[config.mk]
export PLATFORM = ihp-sg13g2
export DESIGN_NAME = input_conditioner
export DESIGN_NICKNAME = d
export VERILOG_FILES = /design/src/rtl/input_conditioner.sv
export SDC_FILE = /design/constraint.sdc
export NUM_CORES = 1
export LEC_CHECK = 0
export BUFFER_PORTS_ARGS = -buffer_cell sg13g2_buf_2
export CAP_MARGIN = 20
export CORE_MARGIN = 20
export CORE_UTILIZATION = 40
export DETAILED_ROUTE_END_ITERATION = 10
export HOLD_SLACK_MARGIN = 0.12
export SLEW_MARGIN = 40
export SYNTH_ARGS = -nofsm -noshare
export SYNTH_HDL_FRONTEND = slang
export SYNTH_SLANG_ARGS = --single-unit
export TNS_END_PERCENT = 100
[constraint.sdc]
create_clock -name clk -period 3.3 [get_ports clk]
set_input_delay 0.66 -clock clk [delete_from_list [all_inputs] [get_ports clk]]
set_output_delay 0.66 -clock clk [all_outputs]
set_load 0.1 [all_outputs]
[src/rtl/input_conditioner.sv]
// N-channel button/switch front end: synchroniser, debounce, press/release
// pulses, and long-press / auto-repeat strobes on selected channels.
module input_conditioner #(
    parameter int                  CHANNELS      = 10,
    parameter int                  SYNC_STAGES   = 2,
    parameter int                  STABLE_CYCLES = 400_000,
    parameter int                  HOLD_CYCLES   = 20_000_000,
    parameter int                  REPEAT_CYCLES = 4_000_000,
    parameter logic [CHANNELS-1:0] REPEAT_MASK   = '0
) (
    input  logic                clk,
    input  logic                reset,
    input  logic [CHANNELS-1:0] in_raw,
    output logic [CHANNELS-1:0] out,
    output logic [CHANNELS-1:0] ondn,
    output logic [CHANNELS-1:0] onup,
    output logic [CHANNELS-1:0] long,
    output logic [CHANNELS-1:0] rpt
);

    localparam int DB_W   = $clog2(STABLE_CYCLES + 1);
    localparam int HOLD_W = $clog2(HOLD_CYCLES + 1);
    localparam int RPT_W  = $clog2(REPEAT_CYCLES + 1);

    localparam logic [DB_W-1:0]   DB_LAST   = DB_W'(STABLE_CYCLES);
    localparam logic [HOLD_W-1:0] HOLD_LAST = HOLD_W'(HOLD_CYCLES - 1);
    localparam logic [RPT_W-1:0]  RPT_LAST  = RPT_W'(REPEAT_CYCLES - 1);

    typedef enum logic [1:0] {
        IDLE,
        HOLD,
        REPEAT
    } hold_state_t;

    logic [CHANNELS-1:0] sync_q [SYNC_STAGES];
    logic [CHANNELS-1:0] s;

    always_ff @(posedge clk or negedge reset) begin
        if (!reset) begin
            for (int i = 0; i < SYNC_STAGES; i++) sync_q[i] <= '0;
        end else begin
            sync_q[0] <= in_raw;
            for (int i = 1; i < SYNC_STAGES; i++) sync_q[i] <= sync_q[i-1];
        end
    end

    assign s = sync_q[SYNC_STAGES-1];

    for (genvar ch = 0; ch < CHANNELS; ch++) begin : g_chan
        localparam bit MASKED = REPEAT_MASK[ch];

        logic              level_q, ondn_q, onup_q, long_q, rpt_q;
        logic [DB_W-1:0]   db_cnt;
        logic              flip, rise, fall;
        hold_state_t       state, state_nx;
        logic [HOLD_W-1:0] hold_cnt, hold_cnt_nx;
        logic [RPT_W-1:0]  rpt_cnt, rpt_cnt_nx;
        logic              long_nx, rpt_nx;

        // A new level is accepted only after the counter has seen it persist
        // for the full stable window; any match in between restarts the count.
        assign flip = (s[ch] != level_q) && (db_cnt == DB_LAST);
        assign rise = flip & ~level_q;
        assign fall = flip & level_q;

        always_ff @(posedge clk or negedge reset) begin
            if (!reset) begin
                level_q <= 1'b0;
                ondn_q  <= 1'b0;
                onup_q  <= 1'b0;
                db_cnt  <= '0;
            end else begin
                ondn_q <= rise;
                onup_q <= fall;
                if (s[ch] == level_q) begin
                    db_cnt <= '0;
                end else if (flip) begin
                    db_cnt  <= '0;
                    level_q <= ~level_q;
                end else begin
                    db_cnt <= db_cnt + DB_W'(1);
                end
            end
        end

        always_ff @(posedge clk or negedge reset) begin
            if (!reset) begin
                state    <= IDLE;
                hold_cnt <= '0;
                rpt_cnt  <= '0;
                long_q   <= 1'b0;
                rpt_q    <= 1'b0;
            end else begin
                state    <= state_nx;
                hold_cnt <= hold_cnt_nx;
                rpt_cnt  <= rpt_cnt_nx;
                long_q   <= long_nx;
                rpt_q    <= rpt_nx;
            end
        end

        // Strobes are decided on the same edge that registers ondn/onup so
        // they line up with the press/release pulses.
        always_comb begin
            state_nx    = state;
            hold_cnt_nx = hold_cnt;
            rpt_cnt_nx  = rpt_cnt;
            long_nx     = 1'b0;
            rpt_nx      = 1'b0;
            if (!MASKED) begin
                state_nx = IDLE;
            end else begin
                case (state)
                    IDLE: begin
                        if (rise) begin
                            state_nx    = HOLD;
                            hold_cnt_nx = '0;
                            rpt_nx      = 1'b1;
                        end
                    end
                    HOLD: begin
                        if (fall) begin
                            state_nx = IDLE;
                        end else if (hold_cnt == HOLD_LAST) begin
                            long_nx    = 1'b1;
                            rpt_nx     = 1'b1;
                            state_nx   = REPEAT;
                            rpt_cnt_nx = '0;
                        end else begin
                            hold_cnt_nx = hold_cnt + HOLD_W'(1);
                        end
                    end
                    REPEAT: begin
                        if (fall) begin
                            state_nx = IDLE;
                        end else if (rpt_cnt == RPT_LAST) begin
                            rpt_nx     = 1'b1;
                            rpt_cnt_nx = '0;
                        end else begin
                            rpt_cnt_nx = rpt_cnt + RPT_W'(1);
                        end
                    end
                    default: state_nx = IDLE;
                endcase
            end
        end

        assign out[ch]  = level_q;
        assign ondn[ch] = ondn_q;
        assign onup[ch] = onup_q;
        assign long[ch] = long_q;
        assign rpt[ch]  = rpt_q;
    end

endmodule

### After elaboration in Yosys (flattened, before gate mapping)

Index checks and enable logic that the tools add are counted.

| storage, ports and cells | value |
|---|---|
| register bits | 240 |
| latch bits | 0 |
| memory bits (writable) | 0 |
| bits in read-only memories | 0 |
| input bits | 12 |
| output and inout port bits | 50 |
| word-level logic and storage cells | 162 |
| memories kept | 0 |

| operators by class | value |
|---|---|
| add/subtract/negate cells | 10 |
| multipliers | 0 |
| divide/modulo/power cells | 0 |
| magnitude comparators | 0 |
| equality and inequality tests | 30 |
| shifts and indexed selects | 0 |
| muxes and demuxes | 20 |
| bitwise gates (word level) | 40 |
| reduce and logical (&&, ||, !) cells | 20 |

Operators with widths:

| kind | count |
|---|---|
| two-way mux 19 bit | 20 |
| adder 19 x 1 -> 19 bit, second input constant | 10 |
| equality test 19 bit, second input constant | 10 |
| bitwise AND 1 bit | 20 |
| inverter 1 bit | 20 |
| AND reduction 2 bit | 10 |
| equality test 1 bit | 10 |
| logical AND 1 bit | 10 |
| inequality test 1 bit | 10 |

### Logic depth before layout (Yosys ltp)

Gate-level depths: netlist (run 1).

| logic depth | value |
|---|---|
| depth in word-level cells | 4 |
| gate-level depth with buffers | 8 |

### Worst setup path after synthesis (run 1)

OpenSTA, ideal clock, no wires.

| timing | value |
|---|---|
| kind | register to output |
| start | register g_chan[1].level_q |
| end | output out[1] |
| arrival time | 0.559 ns |
| slack | 2.081 ns |
| stages on the path, launching flop included | 2 |
| buffers on the path | 1 |
| cell sequence | dfrbpq_1 buf_1 |

RTL lines:

| what | RTL line | source |
|---|---|---|
| start, declared | 52 | `logic level_q, ondn_q, onup_q, long_q, rpt_q;` |
| start signal, assigned | 79 | `level_q <= ~level_q;` |
| end, declared | 14 | `output logic [CHANNELS-1:0] out,` |

No word-level cell between the ends.

==> flow_summary.ini, run 1 <==
[status]
status = complete, no violations

[floorplan]
taps = 0
die_area_sq_um = 75200
ioPinCount = 62
die_h_um = 274
initial_core_util_pct = 40.7
fp-row-count = 61
die_w_um = 274
core_sq_um = 53900

[worst_setup_path]
critical_path_arrival_ns = 1.57
slowest_delay_ns = 0.24
start_kind = primary input
cp_max_fo = 8
crit_path_end_kind = async pin
crit_slowest_cell = buf_1
worst_path_most_repeated_cell = buf_1
crit_chain = buf_2 -> buf_2 -> buf_1 -> buf_1 -> buf_1
cp_data_required_time_ns = 3.41
criticalPathCategory = in2async

[routing]
drtPass1Iterations = 4
wire_per_inst_um = 24.2
vias = 8121
viasPerCell = 6.45
drc = 0
drt-total-wl_mm = 30.5
antenna_left = 0
drtIter0Drc = 309

[clocking]
clkSlewWorstSetupHoldPaths_ns = 0.02
clk_latency_ns = 0.29
cts_buffers = 39
clockBufferDepth = 3
cts_tree = built
htree_levels = 3
ctsResizeCount = 0
cts_root_buf = buf_8
ctsHoldBuffers = 0
cts_num_sinks = 240
postCtsSetupRepairBufs = 0

[timing]
layout_setup_ws_ns = 1.84
skew_ns = 0.00980
rsz0062_at_grt = false
slew_viol_final = 0
final-hold-violation-count = 0
slew_headroom_pct = 83.4
worst_slew_pin_slew_ns = 0.417
final.period_utilization_pct = 44.4
setup_viol = 0
max_freq_mhz = 683
finalSetupTns_ns = 0
drv_fanout = 0
period_minus_slack_ns = 1.46

[logic_synthesis]
ys_seq_area_share_pct = 53.5
ys_ff_latch = 240
syn_inst = 1247
syn_area_sq_um = 22000
yosysWarnings = 1
yosysUniqueCellTypes = 29
muxShareOfSynthArea_pct = 0.248
yosys.area_share.simple_pct = 24.0
yosys-top-cells-area = dfrbpq_1, xnor2_1, nor2_1
synth_top_area_share_pct = 53.5
synth_top_area_cell = dfrbpq_1
synth_area_per_cell_sq_um = 17.6
synth_comb_area_leader = simple AND/OR/NAND/NOR gates
synth_compound_area_share_pct = 3.17
ys.flop_type = dfrbpq_1
synth_xor_area_share_pct = 10.6

[finish]
layout_commonest_cell = dfrbpq_1
final_cell_mix = dfrbpq_1, nor2_1, xnor2_1
n_antenna_cell = 0
syn_to_final_growth_pct = 5.29
postLayoutCellArea_sq_um = 23100
drive_gt1_share_pct = 6.75
layout.nets = 1271

[job]
maxCapViolations = 0

[placement]
dpl_cell_area_sq_um = 21500
dp_worst_setup_slack_ns = 1.49
hpwl_mm = 22.1
portBuffers = 41
gp_congestion = 0.502

[grt]
grt_usage_pct = 5.35
gr-total-overflow = 0
grt_antenna_before_repair = 0
grt_max_degree = 9
grt_pass1_wl_mm = 50.8
grt_pass1_vias = 8316

[power]
leakage_nw = 2040
ir_worst_vdd_v = 0.00465
powerDensity_nw_per_um2 = 286

[min_path]
min_path_type = reg2reg
-- Yosys cell counts, types with 9 or more instances --
library cell,number
nand4_1,68
nor2b_1,9
buf_4,21
or4_1,13
inv_1,46
xnor2_1,101
o21ai_1,39
nor4_1,68
a21oi_1,25
dfrbpq_1,240
and2_1,19
xor2_1,59
nor3_1,46
buf_8,10
buf_1,109
nor2_1,154
buf_2,29
nand3_1,51
and4_1,19
or3_1,29
and3_1,10
nand2_1,55
-- power by group --
part / internal (W) / switching [W]
clock network: 0.00161 / 0.000827
logic: 0.0000400 / 0.000123
registers: 0.00398 / 0.0000318
total: 0.00562 / 0.000981
-- kinds of logic (layout without fill, tap and decap cells) --
family,after synthesis,after routing
multiplexers,3,3
flip-flops,240,240
XOR/XNOR,160,160
AO/OA/AOI/OAI,72,72
AND/OR/NAND/NOR,556,556
buffers and inverters,215,208
other,1,20
-- per-stage QoR --
stage / hold WS, ns / util, % / instances / total power (W)
final: 0.185 / 42.9 / 1259 / 0.00661
after global routing: 0.191 / 42.9 / 1259 / 0.00677
after CTS: 0.190 / 42.9 / 1259 / 0.00665
after detailed placement: 0.184 / 39.8 / 1218 / 0.00420
after global placement: 0.185 / 39.8 / 1218 / 0.00420
after floorplan: 0.184 / - / 1266 / 0.00416
-- routing by layer --
layer / GRT usage [%] / part of all wire (%) / wire length, um
Metal5: 0 / 0 / 0
Metal4: 0 / 1.1 / 323
Metal3: 8.38 / 43 / 13100
Metal2: 13.6 / 56 / 17100
-- area by class of cell --
class                   count  area [sq um]
inverters                  46           250
fillers                  3150         30800
tie cells                  20           145
flip-flops and latches    240         11800
repair buffers            121           954
clock buffers              41          1660
multi-input cells         791          8350
-- state kept, by name (all words and copies together) (netlist names) --
register and count:
g_chan.db_cnt 190, g_chan.onup_q 10, s 10, sync_q 10
g_chan.ondn_q 10, g_chan.level_q 10
-- final timing paths --
kind                                                from                              to  slack [ns]  cells past startpoint
max in group clk           g_chan[2].level_q$_DFFE_PN0P_                          out[2]        1.84                      1
hold reg to reg                     sync_q[14]$_DFF_PN0_                  s[4]$_DFF_PN0_        0.19                      0
setup / recovery                                   reset   g_chan[6].level_q$_DFFE_PN0P_        1.84                      5
setup reg to reg           g_chan[9].db_cnt[2]$_DFF_PN0_   g_chan[9].level_q$_DFFE_PN0P_        1.86                      5
min in group asynchronous                          reset  g_chan[9].db_cnt[18]$_DFF_PN0_        0.62                      1
hold / removal                      sync_q[14]$_DFF_PN0_                  s[4]$_DFF_PN0_        0.19                      0
-- critical path: cells and delay by family --
family,cells,cell delay [ns]
buf+inv,5,0.90
No activity file was read; power rests on OpenSTA's default activity.
==> run 2: changes to the inputs <==
Clock period 3.3 ns to 1.4 ns, I/O delays scaled along.
==> run 2 against run 1 <==
Net effect:
- cell count up 3.1%
- final area increased by 2.9%
- first-iteration DRC count rose by 17%
- critical endpoint is now g_chan[7].db_cnt[18]$_DFF_PN0_
- largest power group unchanged
==> flow_summary.ini, run 2 (synthesis results as in run 1) <==
[finish]
layout_commonest_cell = dfrbpq_1
postLayoutCellArea_sq_um = 23800
drive_gt1_share_pct = 8.55
syn_to_final_growth_pct = 8.30
layout.nets = 1310
final_cell_mix = dfrbpq_1, nor2_1, xnor2_1
regMostFlops = g_chan.db_cnt
largest_reg_flops = 190
n_antenna_cell = 0

[timing]
final.period_utilization_pct = 88.9
final-hold-violation-count = 0
slew_headroom_pct = 84.0
rsz0062_at_grt = false
layout_setup_ws_ns = 0.155
drv_fanout = 0
setup_viol = 0
period_minus_slack_ns = 1.24
worst_slew_pin_slew_ns = 0.401
slew_viol_final = 0
finalSetupTns_ns = 0
skew_ns = 0.00646
max_freq_mhz = 803

[floorplan]
die_h_um = 274
fp-row-count = 61
core_sq_um = 53900
ioPinCount = 62
die_area_sq_um = 75200
die_w_um = 274
initial_core_util_pct = 40.7
taps = 0

[worst_setup_path]
crit_buf_inv = 1
crit_chain = and4_1 -> nand3_1 -> buf_1 -> or3_1 -> a21oi_1
cp_max_fo = 8
crit_family = simple AND/OR/NAND/NOR gates
slowest_delay_ns = 0.24
start_kind = register
critical_path_arrival_ns = 1.41
cp_data_required_time_ns = 1.56
crit_slowest_cell = dfrbpq_1
criticalPathCategory = reg2reg
crit_path_end_kind = register

[placement]
dp_worst_setup_slack_ns = 0.111
dpl_cell_area_sq_um = 21900
portBuffers = 41
hpwl_mm = 22.3
gp_congestion = 0.503

[grt]
grt_max_degree = 9
grt_pass1_wl_mm = 50.8
gr-total-overflow = 0
grt_antenna_before_repair = 0
grt_pass1_vias = 8359
grt_usage_pct = 5.29

[clocking]
cts_root_buf = buf_8
cts_buffers = 39
clockBufferDepth = 3
clkSlewWorstSetupHoldPaths_ns = 0.03
htree_levels = 3
cts_tree = built
clk_latency_ns = 0.29
postCtsSetupRepairBufs = 0
cts_num_sinks = 240

[routing]
wire_per_inst_um = 23.6
drc = 0
metal4_length_um = 350
drt-total-wl_mm = 30.6
metal3_length_mm = 13.3
antenna_left = 0
viasPerCell = 6.36
wl_metal2_mm = 17.0
vias = 8252
drtIter0Drc = 361
drtPass1Iterations = 4

[power]
powerDensity_nw_per_um2 = 657
leakage_nw = 2010
ir_worst_vdd_v = 0.0162

[status]
status = complete, no violations

[min_path]
min_path_type = reg2reg

[job]
maxCapViolations = 0
## run 2: cell types whose count changed in the layout (fill, tap and decap cells not counted)
| cell | delta |
|---|---|
| buf_1 | +4 |
| buf_16 | +1 |
| buf_2 | +8 |
| buf_4 | +4 |
| buf_8 | +12 |
| dlygate4sd3_1 | +10 |
| nor4_1 | -1 |
| nor4_2 | +1 |
## run 2: worst paths after layout
check	start	end	slack [ns]	depth (start not counted)
setup / recovery	g_chan[7].db_cnt[4]$_DFF_PN0_	g_chan[7].db_cnt[18]$_DFF_PN0_	0.16	5
hold / removal	sync_q[19]$_DFF_PN0_	s[9]$_DFF_PN0_	0.19	0
setup reg to reg	g_chan[7].db_cnt[4]$_DFF_PN0_	g_chan[7].db_cnt[18]$_DFF_PN0_	0.16	5
hold reg to reg	sync_q[19]$_DFF_PN0_	s[9]$_DFF_PN0_	0.19	0
max in group asynchronous	reset	g_chan[4].db_cnt[1]$_DFF_PN0_	0.67	3
min in group asynchronous	reset	g_chan[8].db_cnt[10]$_DFF_PN0_	0.43	2
## run 2: repair_timing
item	CTS	global route
hold buffers	10	0
hold endpoints to repair	10	0
resized for setup	0	2
endpoints found under the setup margin	0	5
## run 2: final cells by class
cell class	instances	area [sq um]
Inverter	46	250
Multi-Input combinational cell	791	8360
Fill cell	3135	30100
Timing Repair Buffer	160	1610
Tie cell	20	145
Clock buffer	41	1660
Sequential cell	240	11800
## run 2: through the flow
step / cells / utilization [%] / total power [W] / hold slack [ns]
after floorplan: 1266 / - / 0.00981 / 0.184
after global placement: 1247 / 40.7 / 0.00996 / 0.184
after detailed placement: 1247 / 40.7 / 0.00997 / 0.184
after CTS: 1298 / 44.1 / 0.0158 / 0.191
after global routing: 1298 / 44.1 / 0.0160 / 0.194
final: 1298 / 44.1 / 0.0156 / 0.191
## run 2: per-layer routing
metal	track usage (%)	vias up	part of all wire [%]
Metal3	8.34	82	43
Metal4	0.0170	0	1.1
Metal2	13.3	3706	56
Metal5	0	-	0
Metal1	-	4464	-
## run 2: report_power, final
part           switching (W)  internal, W
registers          0.0000741      0.00938
logic               0.000304     0.000153
clock network        0.00193      0.00379
==> run 3: changes to the inputs <==
Settings changed: RECOVER_POWER from default to 50.
==> run 3 against run 2 <==
Net effect:
- cell count stayed put
- final area fell by 1.2%
- via count grew 0.28%
- sequential power about the same
- power down 0.26%
- fmax shrank 0.25%
- clock skew about the same
- sequential share of layout area is 0.59 points higher
==> flow_summary.ini, run 3 (synthesis results as in run 1) <==
[timing]
final-hold-violation-count = 0
max_freq_mhz = 801
rsz0062_at_grt = false
final.period_utilization_pct = 89.1
setup_viol = 0
slew_headroom_pct = 83.9
drv_fanout = 0
period_minus_slack_ns = 1.25
skew_ns = 0.00668
worst_slew_pin_slew_ns = 0.404
slew_viol_final = 0
finalSetupTns_ns = 0

[worst_setup_path]
critical_path_arrival_ns = 1.41
reg2reg_slack_ns = 0.15
crit_slowest_cell = dfrbpq_1
cp_data_required_time_ns = 1.56
crit_path_end_kind = register
slowest_delay_ns = 0.24
reg2reg_depth = 5
crit_chain = and4_1 -> nand3_1 -> buf_1 -> or3_1 -> a21oi_1
r2r-start = g_chan[7].db_cnt[4]$_DFF_PN0_
criticalPathCategory = reg2reg
start_kind = register
r2r_end = g_chan[7].db_cnt[18]$_DFF_PN0_
cp_max_fo = 8
critPathLaunch = g_chan[7].db_cnt[4]$_DFF_PN0_

[clocking]
postCtsSetupRepairBufs = 0
htree_levels = 3
cts_tree = built
clockBufferDepth = 3
clk_latency_ns = 0.29
cts_root_buf = buf_8
cts_buffers = 39
cts_num_sinks = 240
clkSlewWorstSetupHoldPaths_ns = 0.03

[routing]
drt-total-wl_mm = 30.6
antenna_left = 0
drtIter0Drc = 375
wire_per_inst_um = 23.6
drtPass1Iterations = 4
viasPerCell = 6.38
drc = 0
vias = 8275

[floorplan]
die_area_sq_um = 75200
taps = 0
ioPinCount = 62
fp-row-count = 61
initial_core_util_pct = 40.7
die_h_um = 274
core_sq_um = 53900
die_w_um = 274

[power]
power_frac_seq_pct = 60.6
p_switching_w = 0.00231
ir_worst_vdd_v = 0.0162
switching_share_pct = 14.8
p_comb_share_pct = 2.7
leakage_nw = 2020
powerDensity_nw_per_um2 = 663
p_clk_share_pct = 36.7
p_int_w = 0.0133

[finish]
layout.nets = 1310
postLayoutCellArea_sq_um = 23500
syn_to_final_growth_pct = 7.03
regArea_sq_um = 11800
multiInputGateArea_sq_um = 8360
regMostFlops = g_chan.db_cnt
n_antenna_cell = 0
final_cell_mix = dfrbpq_1, nor2_1, buf_1
layout_commonest_cell = dfrbpq_1
drive_gt1_share_pct = 6.55
fillers = 3162
largest_reg_flops = 190

[grt]
gr-total-overflow = 0
grt_pass1_wl_mm = 50.8
grt_antenna_before_repair = 0
grt_usage_pct = 5.29
grt_pass1_vias = 8359
grt_max_degree = 9

[min_path]
hold_depth = 0
holdCritStartpoint = sync_q[19]$_DFF_PN0_
min_path_type = reg2reg
holdPathEnd = s[9]$_DFF_PN0_

[placement]
hpwl_mm = 22.3
portBuffers = 41
dpl_cell_area_sq_um = 21900
gp_congestion = 0.503

[status]
status = complete, no violations

[job]
maxCapViolations = 0
==> run 3: cell count changes in the layout (fill, tap and decap cells not counted) <==
cell / change
buf_4: -4
buf_8: -12
buf_2: -9
buf_1: +26
buf_16: -1
==> run 3: final cells by class <==
type	instances	area share [%]
inverters	46	1.07
tie cells	20	0.618
multi-input cells	791	35.6
clock buffers	41	7.08
repair buffers	160	5.64
flip-flops and latches	240	50.0
==> run 3: per-stage QoR <==
stage | cells | utilization (%) | total power (W) | hold WS (ns) | setup WS [ns]
2_1_floorplan | 1266 | - | 0.00981 | 0.184 | 0.268
3_3_place_gp | 1247 | 40.7 | 0.00996 | 0.184 | 0.153
3_5_place_dp | 1247 | 40.7 | 0.00997 | 0.184 | 0.111
4_1_cts | 1298 | 44.1 | 0.0158 | 0.191 | 0.105
5_1_grt | 1298 | 43.6 | 0.0160 | 0.194 | 0.0425
6_report | 1298 | 43.6 | 0.0156 | 0.191 | 0.152
==> run 3: critical path: cells and delay by family, from the launching register on <==
kind	cells	cell delay [ns]
buffers and inverters	1	0.20
DFF	1	0.24
AOI/OAI and AO/OA	1	0.08
and+or+nand+nor	3	0.61
==> run 3: worst max-delay path by stage <==
stage                                           to  slack, ns
floorplan           g_chan[4].db_cnt[18]$_DFF_PN0_       0.27
global placement     g_chan[0].level_q$_DFFE_PN0P_       0.15
detailed placement   g_chan[9].level_q$_DFFE_PN0P_       0.11
CTS                  g_chan[9].level_q$_DFFE_PN0P_       0.10
global route         g_chan[9].level_q$_DFFE_PN0P_       0.04
finish              g_chan[7].db_cnt[18]$_DFF_PN0_       0.15
==> run 3: routing by layer <==
| metal | up-vias | wire length, um | global-route usage, % | part of all wire (%) |
|---|---|---|---|---|
| Metal4 | 0 | 391 | 0.0170 | 1.3 |
| Metal3 | 85 | 13300 | 8.34 | 43 |
| Metal1 | 4468 | - | - | - |
| Metal2 | 3722 | 16900 | 13.3 | 55 |
| Metal5 | - | 0 | 0 | 0 |
==> run 3: what timing repair did <==
action	in CTS	in global routing
endpoints found under the hold margin	10	0
hold buffers	10	0
gates resized for setup	0	2
endpoints found under the setup margin	0	5
==> run 3: power by group through the flow <==
stage          combinational, W  clock [W]  sequential (W)
2_1_floorplan          0.000334          0         0.00948
3_3_place_gp           0.000441          0         0.00952
3_5_place_dp           0.000443          0         0.00952
4_1_cts                0.000463    0.00584         0.00945
5_1_grt                0.000460    0.00606         0.00946
6_report               0.000413    0.00572         0.00945
